===== config.mk =====
export PLATFORM = ihp-sg13g2
export DESIGN_NAME = phase_controller
export DESIGN_NICKNAME = d
export VERILOG_FILES = /design/src/rtl/simple_pkg.sv /design/src/rtl/branch_cond.sv /design/src/rtl/phase_controller.sv
export SDC_FILE = /design/constraint.sdc
export NUM_CORES = 1
export LEC_CHECK = 0
export BUFFER_PORTS_ARGS = -buffer_cell sg13g2_buf_2
export CAP_MARGIN = 20
export CELL_PAD_IN_SITES_DETAIL_PLACEMENT = 0
export CELL_PAD_IN_SITES_GLOBAL_PLACEMENT = 2
export CORE_MARGIN = 20
export CORE_UTILIZATION = 25
export DETAILED_ROUTE_END_ITERATION = 6
export HOLD_SLACK_MARGIN = 0.1
export PLACE_DENSITY = 0.95
export SYNTH_ARGS = -nofsm -noshare
export SYNTH_HDL_FRONTEND = slang
export SYNTH_SLANG_ARGS = --single-unit

===== constraint.sdc =====
create_clock -name clock -period 2.8 [get_ports clock]
set_input_delay 0.7 -clock clock [delete_from_list [all_inputs] [get_ports clock]]
set_output_delay 0.7 -clock clock [all_outputs]
set_load 0.02 [all_outputs]

===== src/rtl/simple_pkg.sv =====
// Shared encodings for the SIMPLE 16-bit core: FSM states, instruction
// fields and flag bit positions.
package simple_pkg;

  localparam logic [2:0] ST_IDLE   = 3'd0;
  localparam logic [2:0] ST_FETCH  = 3'd1;
  localparam logic [2:0] ST_DECODE = 3'd2;
  localparam logic [2:0] ST_EXEC   = 3'd3;
  localparam logic [2:0] ST_MEM    = 3'd4;
  localparam logic [2:0] ST_WB     = 3'd5;
  localparam logic [2:0] ST_HALT   = 3'd6;

  localparam logic [1:0] OP_LD  = 2'b00;
  localparam logic [1:0] OP_ST  = 2'b01;
  localparam logic [1:0] OP_BR  = 2'b10;
  localparam logic [1:0] OP_ALU = 2'b11;

  localparam logic [3:0] OP3_CMP     = 4'b0101;
  localparam logic [3:0] OP3_ALU_MAX = 4'b1011;
  localparam logic [3:0] OP3_HLT     = 4'b1111;

  localparam logic [2:0] OP2_LI  = 3'b000;
  localparam logic [2:0] OP2_B   = 3'b100;
  localparam logic [2:0] OP2_BCC = 3'b111;

  localparam logic [2:0] COND_BE  = 3'b000;
  localparam logic [2:0] COND_BLT = 3'b001;
  localparam logic [2:0] COND_BLE = 3'b010;
  localparam logic [2:0] COND_BNE = 3'b011;

  localparam int FLAG_S = 3;
  localparam int FLAG_Z = 2;
  localparam int FLAG_C = 1;
  localparam int FLAG_V = 0;

  // ALU/shift group of op=11 updates the flag register; IN/OUT/HLT do not.
  function automatic logic is_alu_op3(input logic [3:0] op3);
    return (op3 <= OP3_ALU_MAX);
  endfunction

endpackage


===== src/rtl/branch_cond.sv =====
// Conditional-branch resolver: maps a 3-bit condition code and the SZCV
// flags to a taken decision.
module branch_cond
  import simple_pkg::*;
(
  input  logic [2:0] cond,
  input  logic [3:0] flags,
  output logic       taken
);

  logic lt_s;

  assign lt_s = flags[FLAG_S] ^ flags[FLAG_V];

  // Decode the condition code; unused codes are never taken.
  always_comb begin
    taken = 1'b0;
    case (cond)
      COND_BE:  taken = flags[FLAG_Z];
      COND_BLT: taken = lt_s;
      COND_BLE: taken = flags[FLAG_Z] | lt_s;
      COND_BNE: taken = ~flags[FLAG_Z];
      default:  taken = 1'b0;
    endcase
  end

endmodule


===== src/rtl/phase_controller.sv =====
// Multi-cycle fetch/decode/execute/memory/writeback sequencer for the SIMPLE
// core; owns every datapath strobe and the architectural SZCV flag register.
module phase_controller
  import simple_pkg::*;
(
  input  logic        clock,
  input  logic        reset,
  input  logic        run,
  input  logic [15:0] ir_data,
  input  logic [3:0]  alu_flags,
  input  logic        mem_ready,
  output logic        mem_req,
  output logic        mem_we,
  output logic        addr_sel_pc,
  output logic        ir_load,
  output logic        pc_inc,
  output logic        pc_load,
  output logic        reg_read,
  output logic        alu_latch,
  output logic        reg_write,
  output logic        wb_sel_mem,
  output logic [3:0]  flags,
  output logic        halted,
  output logic [2:0]  state
);

  logic [2:0] state_r;
  logic [2:0] next_state_s;
  logic [3:0] flags_r;
  logic [1:0] op_s;
  logic [2:0] op2_s;
  logic [2:0] cond_s;
  logic [3:0] op3_s;
  logic       is_alu_s;
  logic       taken_s;
  logic       unused_ir_s;

  assign op_s        = ir_data[15:14];
  assign op2_s       = ir_data[13:11];
  assign cond_s      = ir_data[10:8];
  assign op3_s       = ir_data[7:4];
  assign unused_ir_s = ^ir_data[3:0];
  assign is_alu_s    = (op_s == OP_ALU) && is_alu_op3(op3_s);

  branch_cond u_branch_cond (
    .cond  (cond_s),
    .flags (flags_r),
    .taken (taken_s)
  );

  // State and flag registers; reset dominates every other input.
  always_ff @(posedge clock) begin
    if (reset) begin
      state_r <= ST_IDLE;
      flags_r <= 4'b0000;
    end else begin
      state_r <= next_state_s;
      if ((state_r == ST_EXEC) && is_alu_s) begin
        flags_r <= alu_flags;
      end else begin
        flags_r <= flags_r;
      end
    end
  end

  // Next-state selection; IR is stable from DECODE onward.
  always_comb begin
    next_state_s = state_r;
    case (state_r)
      ST_IDLE:   next_state_s = run ? ST_FETCH : ST_IDLE;
      ST_FETCH:  next_state_s = mem_ready ? ST_DECODE : ST_FETCH;
      ST_DECODE: next_state_s = ST_EXEC;
      ST_EXEC: begin
        case (op_s)
          OP_ALU: begin
            if (is_alu_s) begin
              next_state_s = (op3_s == OP3_CMP) ? ST_FETCH : ST_WB;
            end else if (op3_s == OP3_HLT) begin
              next_state_s = ST_HALT;
            end else begin
              next_state_s = ST_FETCH;
            end
          end
          OP_LD, OP_ST: next_state_s = ST_MEM;
          OP_BR: next_state_s = (op2_s == OP2_LI) ? ST_WB : ST_FETCH;
          default: next_state_s = ST_FETCH;
        endcase
      end
      ST_MEM: begin
        if (mem_ready) begin
          next_state_s = (op_s == OP_LD) ? ST_WB : ST_FETCH;
        end else begin
          next_state_s = ST_MEM;
        end
      end
      ST_WB:   next_state_s = ST_FETCH;
      ST_HALT: next_state_s = run ? ST_FETCH : ST_HALT;
      default: next_state_s = ST_IDLE;
    endcase
  end

  // Strobe decode from the registered state; only FETCH handshakes qualify on mem_ready.
  always_comb begin
    mem_req     = 1'b0;
    mem_we      = 1'b0;
    addr_sel_pc = 1'b0;
    ir_load     = 1'b0;
    pc_inc      = 1'b0;
    pc_load     = 1'b0;
    reg_read    = 1'b0;
    alu_latch   = 1'b0;
    reg_write   = 1'b0;
    wb_sel_mem  = 1'b0;
    halted      = 1'b0;
    case (state_r)
      ST_FETCH: begin
        mem_req     = 1'b1;
        addr_sel_pc = 1'b1;
        if (mem_ready) begin
          ir_load = 1'b1;
          pc_inc  = 1'b1;
        end else begin
          ir_load = 1'b0;
          pc_inc  = 1'b0;
        end
      end
      ST_DECODE: reg_read = 1'b1;
      ST_EXEC: begin
        case (op_s)
          OP_ALU:       alu_latch = is_alu_s;
          OP_LD, OP_ST: alu_latch = 1'b1;
          OP_BR: begin
            if (op2_s == OP2_B) begin
              pc_load = 1'b1;
            end else if (op2_s == OP2_BCC) begin
              pc_load = taken_s;
            end else begin
              pc_load = 1'b0;
            end
          end
          default: alu_latch = 1'b0;
        endcase
      end
      ST_MEM: begin
        mem_req = 1'b1;
        mem_we  = (op_s == OP_ST);
      end
      ST_WB: begin
        reg_write  = 1'b1;
        wb_sel_mem = (op_s == OP_LD);
      end
      ST_HALT: halted = 1'b1;
      default: halted = 1'b0;
    endcase
  end

  assign flags = flags_r;
  assign state = state_r;

endmodule

# Word-level counts from Yosys, hierarchy flattened
# Cells that the tools add are included.
word_totals:
  regBits: 7
  inputBits: 24
classes:
  order_cmp: 1
  n_eq_ne: 16
  muxes: 27
  n_bitwise: 3
  n_reduce_logical: 8
op_table:
  columns: ["cell", "count"]
  rows:
  - ["$mux W3", 7]
  - ["$pmux W3 S7", 1]
  - ["$eq A3 B3 Y1 const B", 5]
  - ["$mux W1", 15]
  - ["$eq A3 B2 Y1 const B", 4]
  - ["$logic_not A3 Y1", 3]
  - ["$pmux W3 S3", 1]
  - ["$eq A3 B1 Y1 const B", 2]
  - ["$eq A2 B2 Y1 const B", 2]
  - ["$eq A4 B3 Y1 const B", 1]
  - ["$eq A4 B4 Y1 const B", 1]
  - ["$le A4 B4 Y1 const B", 1]
  - ["$pmux W1 S4", 1]
  - ["$reduce_or A2 Y1", 2]
  - ["$eq A2 B1 Y1 const B", 1]
  - ["$logic_and A1 B1 Y1", 2]
  - ["$logic_not A2 Y1", 1]
  - ["$mux W2", 1]
  - ["$pmux W1 S2", 1]
  - ["$not A1 Y1", 1]
  - ["$or A1 B1 Y1", 1]
  - ["$xor A1 B1 Y1", 1]

# Depth between registers and ports, before layout
# Gate-level depths: netlist of run 1.
logic_depth:
  ltp_word: 7
  mapped_depth: 5
  mapped_depth_nobuf: 4

# Cells and area by module
# From an unflattened synthesis of run 1, not the netlist that was laid out.
hier_totals:
  hier_cells: 80
  hier_area_um2: 1021.4
by_module_without_submodules:
  columns: ["mod", "n_inst", "cells_per_inst", "area_per_inst_um2", "seq_area_each_um2"]
  rows:
  - ["phase_controller", 1, 74, 952.5, 342.9]
  - ["branch_cond", 1, 6, 68.9, 0.0]

# Least setup slack after synthesis of run 1
# OpenSTA, ideal clock, no wires.
synth_timing:
  path_type: "input port to output port"
  startpoint: "in mem_ready"
  endpoint: "out pc_inc"
  arrival_ns: 1.204
  setup_slack_ns: 0.896
  cell_stages: 3
  n_path_buf: 1
  cell_sequence: "nor2b_1 -> nor2b_1 -> buf_1"
synth_via:
  elab_chain_cells: 2
synth_lines:
  columns: ["item", "line", "text"]
  rows:
  - ["start: declaration", "phase_controller.sv:11", "input logic mem_ready,"]
  - ["$mux W1 (2 in a row)", null, null]
  - ["end: declaration", "phase_controller.sv:16", "output logic pc_inc,"]
# Every way passes these cells.

# Final worst setup path of run 1
layout_timing:
  startpoint: "in ir_data[9]"
  endpoint: "out pc_load"
layout_via:
  elab_chain_cells: 6
  word_cells_on_any_way: 9
  classes_between: "eq/ne: 3; mux: 5; reduce/logical: 1"
layout_lines:
  columns: ["item", "line", "text"]
  rows:
  - ["start: declaration", "phase_controller.sv:9", "input logic [15:0] ir_data,"]
  - ["$eq A3 B2 Y1, or another cell as far along", "branch_cond.sv:18", "case (cond)"]
  - ["$pmux W1 S4 *", "branch_cond.sv:18", null]
  - ["$mux W1 *", "phase_controller.sv:135", "end else if (op2_s == OP2_BCC) begin"]
  - ["$mux W1 *", "phase_controller.sv:133", "if (op2_s == OP2_B) begin"]
  - ["$mux W1 *", "phase_controller.sv:129", "case (op_s)"]
  - ["$mux W1 *", "phase_controller.sv:115", "case (state_r)"]
  - ["end: declaration", "phase_controller.sv:17", "output logic pc_load,"]
# Every way passes the cells marked *; elsewhere a longest branch is shown, timed or not.

==> results of run 1 <==
cell usage after synthesis:
cell | count | area (um2)
buf_1 | 1 | 7.26
nor2_1 | 8 | 58.1
dfrbpq_1 | 7 | 343
nor3_1 | 2 | 18.1
nor2b_1 | 5 | 45.4
a21oi_1 | 12 | 109
or2_1 | 1 | 9.07
nor3_2 | 1 | 16.3
tiehi | 1 | 7.26
and2_1 | 3 | 27.2
nand4_1 | 1 | 10.9
and4_1 | 1 | 14.5
inv_1 | 5 | 27.2
nand2b_2 | 1 | 14.5
xnor2_1 | 1 | 14.5
nand3_1 | 4 | 36.3
a22oi_1 | 1 | 10.8
mux2_1 | 1 | 18.1
or3_1 | 1 | 12.7
buf_2 | 1 | 9.07
nand2_2 | 1 | 10.9
o21ai_1 | 8 | 72.6
nand3b_1 | 1 | 12.7
nor4_1 | 2 | 21.8
nand2_1 | 10 | 72.6
nand2b_1 | 5 | 45.4
worst min-delay path: stages (launching register included):
cell,delay (ps)
dfrbpq_1,180
nand2b_1,40
a21oi_1,50
cells by family after synthesis:
kind of cell / count (synthesis)
simple gates: 47
compound gates: 21
flops: 7
buf+inv: 7
xor+xnor: 1
mux: 1
other cells: 1
cell type report:
| type | count | area (um2) |
|---|---|---|
| clock buffers | 3 | 27.2 |
| repair buffers | 40 | 357 |
| flip-flops and latches | 7 | 343 |
| inverters | 5 | 27.2 |
| clock inverters | 1 | 5.44 |
| fillers | 279 | 2430 |
| tie cells | 7 | 50.8 |
| multi-input cells | 70 | 651 |
metrics by stage:
step	hold slack, ps	setup WS [ps]
floorplan	337	896
global placement	291	863
detailed placement	292	860
CTS	306	849
global route	324	735
finish	306	864
worst paths after layout:
kind,startpoint,end,slack (ps),cells past startpoint
hold / removal,flags[1],flags[1],310,2
hold reg to reg,flags[1],flags[1],310,2
setup reg to reg,state[0],flags[0],1670,5
setup / recovery,ir_data[9],pc_load,860,6
state kept, by name, indices dropped and copies added (netlist names):
register,cells
state,3
flags,4
routing by layer:
metal / share of wire / global-route usage
Metal5: 0 / 0
Metal4: 0.0093 / 0
Metal3: 0.35 / 0.0469
Metal2: 0.65 / 0.112
report_power, final:
part	internal, mW	switching (mW)
clock	0.0222	0.0229
combinational	0.0268	0.0370
sequential	0.141	0.00295
total	0.190	0.0628
==> impl_metrics.tcl, run 1 <==
set metrics [dict create \
    io_buffers 37 \
    post_drt_wl_per_cell_um 21.8 \
    wl_metal2_um 1870 \
    min_period_ps 1940 \
    period_share 0.691 \
    required_ps 2100 \
    dp_hpwl_um 2500 \
    die_area_um2 11000 \
    crit_path_cell_trace "buf_2 -> a21oi_1 -> a21oi_1 -> nand4_1 -> a21oi_1 -> buf_2" \
    setup_viol 0 \
    critical-path-max-stage-delay_ps 120 \
    synth-xor-area-share 0.0139 \
    antenna_found_initial 0 \
    crit_path_end_kind "output port" \
    power_density_nw_per_um2 173 \
    hold_viol 0 \
    synthToLayoutAreaGrowth_pct 39.9 \
    remaining_drc_errors 0 \
    first_pass_iters 4 \
    ant_nets 0 \
    htreeDepth 1 \
    post_cts_resized 0 \
    synthesis.area_um2 1050 \
    mostFrequentLayoutCells "40 x buf_2, 12 x a21oi_1, 10 x nand2_1" \
    synth_comb_area_leader "simple AND/OR/NAND/NOR gates" \
    cts_max_path_buffers 2 \
    cts_tree "done" \
    cp_slowest_cell "nand4_1" \
    ir_drop_mv 0.790 \
    track_usage 0.0375 \
    yosys.area_share.simple 0.408 \
    drv_fanout 0 \
    core_area_um2 3890 \
    yosys-mux-area-fraction 0.0174 \
    diodes 0 \
    path_buf_inv 2 \
    routed-wl-metal4_um 27 \
    cts_setup_buffers 0 \
    vias 691 \
    initial_utilization 0.269 \
    wl_metal3_um 999 \
    root_buffer "buf_2" \
    grt_pass1_vias 703 \
    clock_latency_ps 150 \
    layout_commonest_cell "buf_2" \
    clkTransAtPathRegs_ps 40 \
    drv_cap 0 \
    rsz0062_at_grt "false" \
    finalSetupTns_ps 0 \
    grt_pass1_wl_um 4520 \
    final.setup_skew_ps 2.26 \
    total_power_mw 0.253 \
    initialDrtViolationCount 20 \
    io_pins 42 \
    cp-start-kind "input port" \
    path_class "in -> out" \
    relSlewSlack 0.904 \
    routed_wl_um 2900 \
    synth.distinct_cells 26 \
    yosysWarnings 1 \
    tapCellCount 0 \
    numCtsBuffers 3 \
    worstHoldPathType "reg -> reg" \
    netlist_instances 85 \
    dp_cells 129 \
    gr-total-overflow 0 \
    max_freq_ghz 0.517 \
    crit_family "compound AO/OA/AOI/OAI gates" \
    layout-drive-gt1-share 0.323 \
    row_count 16 \
    avgViaCountPerCell 5.20 \
    final_cell_area_um2 1460 \
    gp_congestion 0.496 \
    postPlaceCellArea_um2 1430 \
    arrival_ps 1240 \
    synth.avg_cell_area_um2 12.3 \
    fp.dieW_um 105 \
    outcome "finished clean" \
    synth-seq-area-share 0.328 \
    grt_max_degree 9 \
    p_leak_nw 153 \
    finalNonFillerCells 133 \
    clock-sinks 7 \
    tightest_slew_ps 241 \
    die_h_um 105 \
    drv_slew 0 \
    nets 158 \
    utilization 0.376 \
    synth-compound-area-share 0.184 \
    ys_seq_elements 7 \
    postCtsHoldBufs 0 \
    critPathMaxFanout 3 \
    crit_top_cell "a21oi_1" \
]
Power figures use the tool's default switching activity.
==> run 2: changes to the inputs <==
ABC_AREA = 1   (was default)
CORE_UTILIZATION = 21   (was 25)
PLACE_DENSITY = 0.89   (was 0.95)
clock period = 1.75 ns   (was 2.8 ns; I/O delays follow)
==> run 2 against run 1 <==
Sequential power grew 58%. Flip-flop and latch count is the same. Die area grew 16%. Sequential share of layout area shrank 0.98 points. Synthesized cell count grew 19%. Register-to-register slack lost 940 ps. Worst hold slack gained 38 ps. Cell area grew 4.3%. Largest power group unchanged.
==> impl_metrics.tcl, run 2 <==
set metrics [dict create \
    outcome "finished clean" \
    max_freq_ghz 0.719 \
    r2r_slack_ps 730 \
    root_buffer "buf_4" \
    clock-sinks 7 \
    clock_latency_ps 160 \
    setup_ws_ps 359 \
    pwr-share-clk 0.247 \
    utilization 0.311 \
    pwr-share-seq 0.552 \
    crit_top_cell "nand2_1" \
    hold_path_end "flags[1]" \
    critical-path-max-stage-delay_ps 120 \
    layout_commonest_cell "buf_2" \
    rsz0062_at_grt "false" \
    p_leak_nw 212 \
    track_usage 0.0332 \
    holdWs_ps 344 \
    die_area_um2 12700 \
    die_h_um 113 \
    grt_pass1_vias 758 \
    setup_viol 0 \
    largest_reg_flops 4 \
    yosysWarnings 1 \
    mostFrequentLayoutCells "37 x buf_2, 23 x nand2_1, 17 x inv_1" \
    worstReg2RegStart "state[1]" \
    power.internal_mw 0.323 \
    ir_drop_mv 0.801 \
    dp_cells 143 \
    fillers 362 \
    drv_slew 0 \
    gr-total-overflow 0 \
    period_share 0.795 \
    diodes 0 \
    p_switching_mw 0.0890 \
    ys_top_cells_by_area "dfrbpq_1 31%, nand2_1 15%, nor2_1 11%" \
    ys_seq_elements 7 \
    tightest_slew_ps 240 \
    grt_max_degree 7 \
    gp_congestion 0.540 \
    arrival_ps 950 \
    finalNonFillerCells 147 \
    cts_setup_buffers 0 \
    htreeDepth 1 \
    r2r_cells 6 \
    worstHoldPathType "reg -> reg" \
    synth.distinct_cells 19 \
    rr_endpoint "flags[1]" \
    crit_path_cell_trace "buf_2 -> inv_1 -> nand2_1 -> nand2_1 -> nand2_1 -> nand2_1 -> nand2b_1 -> a21oi_1 -> buf_2" \
    synthToLayoutAreaGrowth_pct 38.1 \
    synth.avg_cell_area_um2 10.9 \
    total_power_mw 0.412 \
    nets 172 \
    min_delay_path_depth 2 \
    routed_wl_um 2980 \
    first_pass_iters 4 \
    postPlaceCellArea_um2 1480 \
    layout-drive-gt1-share 0.320 \
    required_ps 1310 \
    avgViaCountPerCell 4.74 \
    initial_utilization 0.226 \
    cp_slowest_cell "buf_2" \
    remaining_drc_errors 0 \
    drv_fanout 0 \
    cp-start-kind "input port" \
    final.setup_skew_ps 1.24 \
    grt_pass1_wl_um 4540 \
    io_buffers 37 \
    clkTransAtPathRegs_ps 30 \
    dpl_worst_slack_ps 352 \
    dp_hpwl_um 2620 \
    hp-start "flags[1]" \
    postCtsHoldBufs 0 \
    fp.dieW_um 113 \
    switching_share 0.216 \
    core_area_um2 4900 \
    drv_cap 0 \
    min_period_ps 1390 \
    cts_tree "done" \
    numCtsBuffers 3 \
    antenna_found_initial 0 \
    path_class "in -> out" \
    post_drt_wl_per_cell_um 20.3 \
    yosys_most_used_dff "dfrbpq_1" \
    hold_viol 0 \
    initialDrtViolationCount 32 \
    synth-seq-area-share 0.310 \
    crit_path_end_kind "output port" \
    critPathMaxFanout 2 \
    power_density_nw_per_um2 270 \
    yosysTopAreaCellShare 0.310 \
    vias 697 \
    tapCellCount 0 \
    ant_nets 0 \
    io_pins 42 \
    yosysTopAreaCell "dfrbpq_1" \
    netlist_instances 101 \
    cts_max_path_buffers 2 \
    worstSetupStartpoint "ir_data[9]" \
    finalSetupTns_ps 0 \
    combPwrFrac 0.201 \
    synth_most_common_cell "nand2_1" \
    synth_common_cells "23 x nand2_1, 16 x inv_1, 16 x nor2_1" \
    row_count 18 \
    relSlewSlack 0.904 \
    post_cts_resized 0 \
    final_cell_area_um2 1530 \
    synthesis.area_um2 1100 \
]
-- run 2: changes by cell type in the layout (fill, tap and decap cells not counted), sizes merged, moves of 3 or more --
cell and change:
and2 -3, nand2b -3, inv +12, buf -3, o21ai -7, nor2 +9, a21oi -5, nand2 +13
nor3 +4
-- run 2: routing by layer --
metal	GRT usage	vias up	wire length, um
Metal3	0.0519	2	1360
Metal5	0	-	0
Metal4	0	0	3
Metal2	0.0851	293	1620
Metal1	-	402	-
-- run 2: cell families after synthesis --
logic type | share of synthesized area
buf+inv | 0.0920
flops | 0.310
compound gates | 0.0657
xor+xnor | 0.0131
other cells | 0.00657
simple gates | 0.512
-- run 2: final cells by class --
type | count | area (um2) | share of cell area
clock buffers | 3 | 43.5 | 0.0285
clock inverters | 1 | 5.44 | 0.00357
inverters | 17 | 94.3 | 0.0618
multi-input cells | 75 | 653 | 0.428
flip-flops and latches | 7 | 343 | 0.225
tie cells | 7 | 50.8 | 0.0333
repair buffers | 37 | 336 | 0.220
-- run 2: worst max-delay path by stage --
stage,cells past startpoint,slack [ps],endpoint
2_1_floorplan,5,430,pc_inc
3_3_place_gp,9,380,pc_load
3_5_place_dp,9,350,pc_load
4_1_cts,9,350,pc_load
5_1_grt,5,260,ir_load
6_report,9,360,pc_load
-- run 2: power by group through the flow --
stage	Clock (mW)	Combinational, mW	Sequential (mW)
finish	0.102	0.0829	0.227
CTS	0.106	0.0836	0.227
global route	0.111	0.0931	0.228
detailed placement	0	0.0833	0.230
global placement	0	0.0816	0.230
floorplan	0	0.0428	0.232
-- run 2: critical path, delay by kind of cell --
kind                   cells  cell delay [ps]
and+or+nand+nor            5              230
buffers and inverters      3              210
AOI/OAI and AO/OA          1               80
==> run 3: changes to the inputs <==
ABC_AREA = 0   (was 1)
PLACE_DENSITY = 0.88   (was 0.89)
clock period = 1.11 ns   (was 1.75 ns; I/O delays follow)
==> run 3 against run 2 <==
Critical path depth decreased by 4. Critical path type is now reg -> out. Cell area increased by 5.2%. Sequential power increased by 64%. Register-to-register slack got worse by 680 ps. Clock skew decreased by 0.64 ps. The run now ends with negative setup slack unresolved. Routed wire length increased by 1.3%. Die area decreased by 3.5%. Flip-flop and latch count unchanged. Final cell count decreased by 4.1%. Critical endpoint unchanged. Count of clock-buffer cells in the layout unchanged. First-iteration DRC count decreased by 3.1%. Worst hold slack got worse by 73 ps.
==> impl_metrics.tcl, run 3 (synthesis results as in run 1) <==
set metrics [dict create \
    outcome "complete, but fails checks" \
    violations "negative setup slack" \
    holdWs_ps 271 \
    p_leak_nw 188 \
    row_count 17 \
    vias 719 \
    min_period_ps 1130 \
    cts_tree "done" \
    final_cell_area_um2 1610 \
    grt_pass1_wl_um 4690 \
    path_class "reg -> out" \
    diodes 0 \
    ant_nets 0 \
    antenna_found_initial 0 \
    core_area_um2 4500 \
    io_buffers 37 \
    clock_latency_ps 160 \
    drv_cap 0 \
    relSlewSlack 0.942 \
    layout_commonest_cell "buf_2" \
    first_pass_iters 4 \
    track_usage 0.0353 \
    avgViaCountPerCell 5.10 \
    nets 166 \
    synthToLayoutAreaGrowth_pct 53.6 \
    root_buffer "buf_4" \
    dp_cells 132 \
    finalNonFillerCells 141 \
    largest_reg_flops 4 \
    cts_max_path_buffers 2 \
    remaining_drc_errors 0 \
    gp_congestion 0.509 \
    crit_path_end_kind "output port" \
    die_h_um 111 \
    htreeDepth 1 \
    arrival_ps 860 \
    routed_wl_um 3020 \
    ir_drop_mv 3.88 \
    postPlaceCellArea_um2 1470 \
    grt_pass1_vias 740 \
    setup_viol 1 \
    dp_hpwl_um 2610 \
    max_freq_ghz 0.882 \
    drv_slew 0 \
    post_drt_wl_per_cell_um 21.4 \
    drv_fanout 0 \
    clock-sinks 7 \
    utilization 0.357 \
    required_ps 830 \
    setup_ws_ps -24.3 \
    die_area_um2 12200 \
    layout-drive-gt1-share 0.383 \
    period_share 1.02 \
    final.setup_skew_ps 0.601 \
    mostFrequentLayoutCells "38 x buf_2, 12 x a21oi_1, 9 x nand2_1" \
    grt_max_degree 9 \
    gr-total-overflow 0 \
    initial_utilization 0.232 \
    rsz0062_at_grt "true" \
    cp-start-kind "register" \
    initialDrtViolationCount 31 \
    worstHoldPathType "in -> reg" \
    numCtsBuffers 3 \
    power_density_nw_per_um2 446 \
    tightest_slew_ps 146 \
    fp.dieW_um 111 \
    io_pins 42 \
    total_power_mw 0.716 \
    clkTransAtPathRegs_ps 30 \
    tapCellCount 0 \
    critPathMaxFanout 2 \
    hold_viol 0 \
]
run 3: cell count changes in the layout (fill, tap and decap cells not counted), sizes merged, moves of 3 or more:
cell / before / now
buf: 40 / 51
inv: 18 / 6
and2: 0 / 3
nand2: 24 / 11
nand2b: 3 / 6
nor2: 17 / 8
o21ai: 1 / 8
nor3: 7 / 3
a21oi: 7 / 12
run 3: final cells by class:
class                      count  area, um2
timing repair buffer          48        466
multi-input combinational     70        662
clock inverter                 1       5.44
fill                         307       2900
sequential                     7        350
inverter                       5       27.2
tie                            7       50.8
clock buffer                   3       43.5
run 3: stage by stage:
step                      setup slack [ps]  TNS, ps
after floorplan                       8.04        0
after global placement                35.7        0
after detailed placement              36.0        0
after CTS                            -47.7    -47.7
after global routing                  -134     -217
final                                -24.3    -24.3
run 3: report_power, final:
part / switching [mW] / total [mW] / internal (mW)
registers: 0.0130 / 0.372 / 0.359
clock network: 0.0589 / 0.160 / 0.101
logic: 0.0953 / 0.183 / 0.0882
run 3: what timing repair did:
| action | in CTS | in global routing |
|---|---|---|
| resized for setup | 9 | 3 |
| setup buffers | 2 | 3 |
| setup endpoints to repair | 6 | 4 |
| pin swaps | 4 | 2 |
| hold buffers | 0 | 0 |
| hold endpoints to repair | 0 | 0 |
run 3: routing by layer:
layer	routed length, um	vias to the layer above	global-route usage
Metal1	-	402	-
Metal2	1710	309	0.0943
Metal3	1290	8	0.0524
Metal4	18	0	0
Metal5	0	-	0
run 3: worst paths after layout:
check / from / to / cells after the start / slack (ps)
hold / removal: reset / flags[3] / 2 / 270
setup / recovery: flags[0] / pc_load / 5 / -20
hold reg to reg: flags[1] / flags[1] / 2 / 300
setup reg to reg: state[0] / flags[2] / 7 / 50
run 3: critical path: stages, from the launching register on:
cell	delay (ps)
dfrbpq_2	190
xnor2_1	110
o21ai_1	110
nand4_1	100
a21oi_1	80
buf_2	110
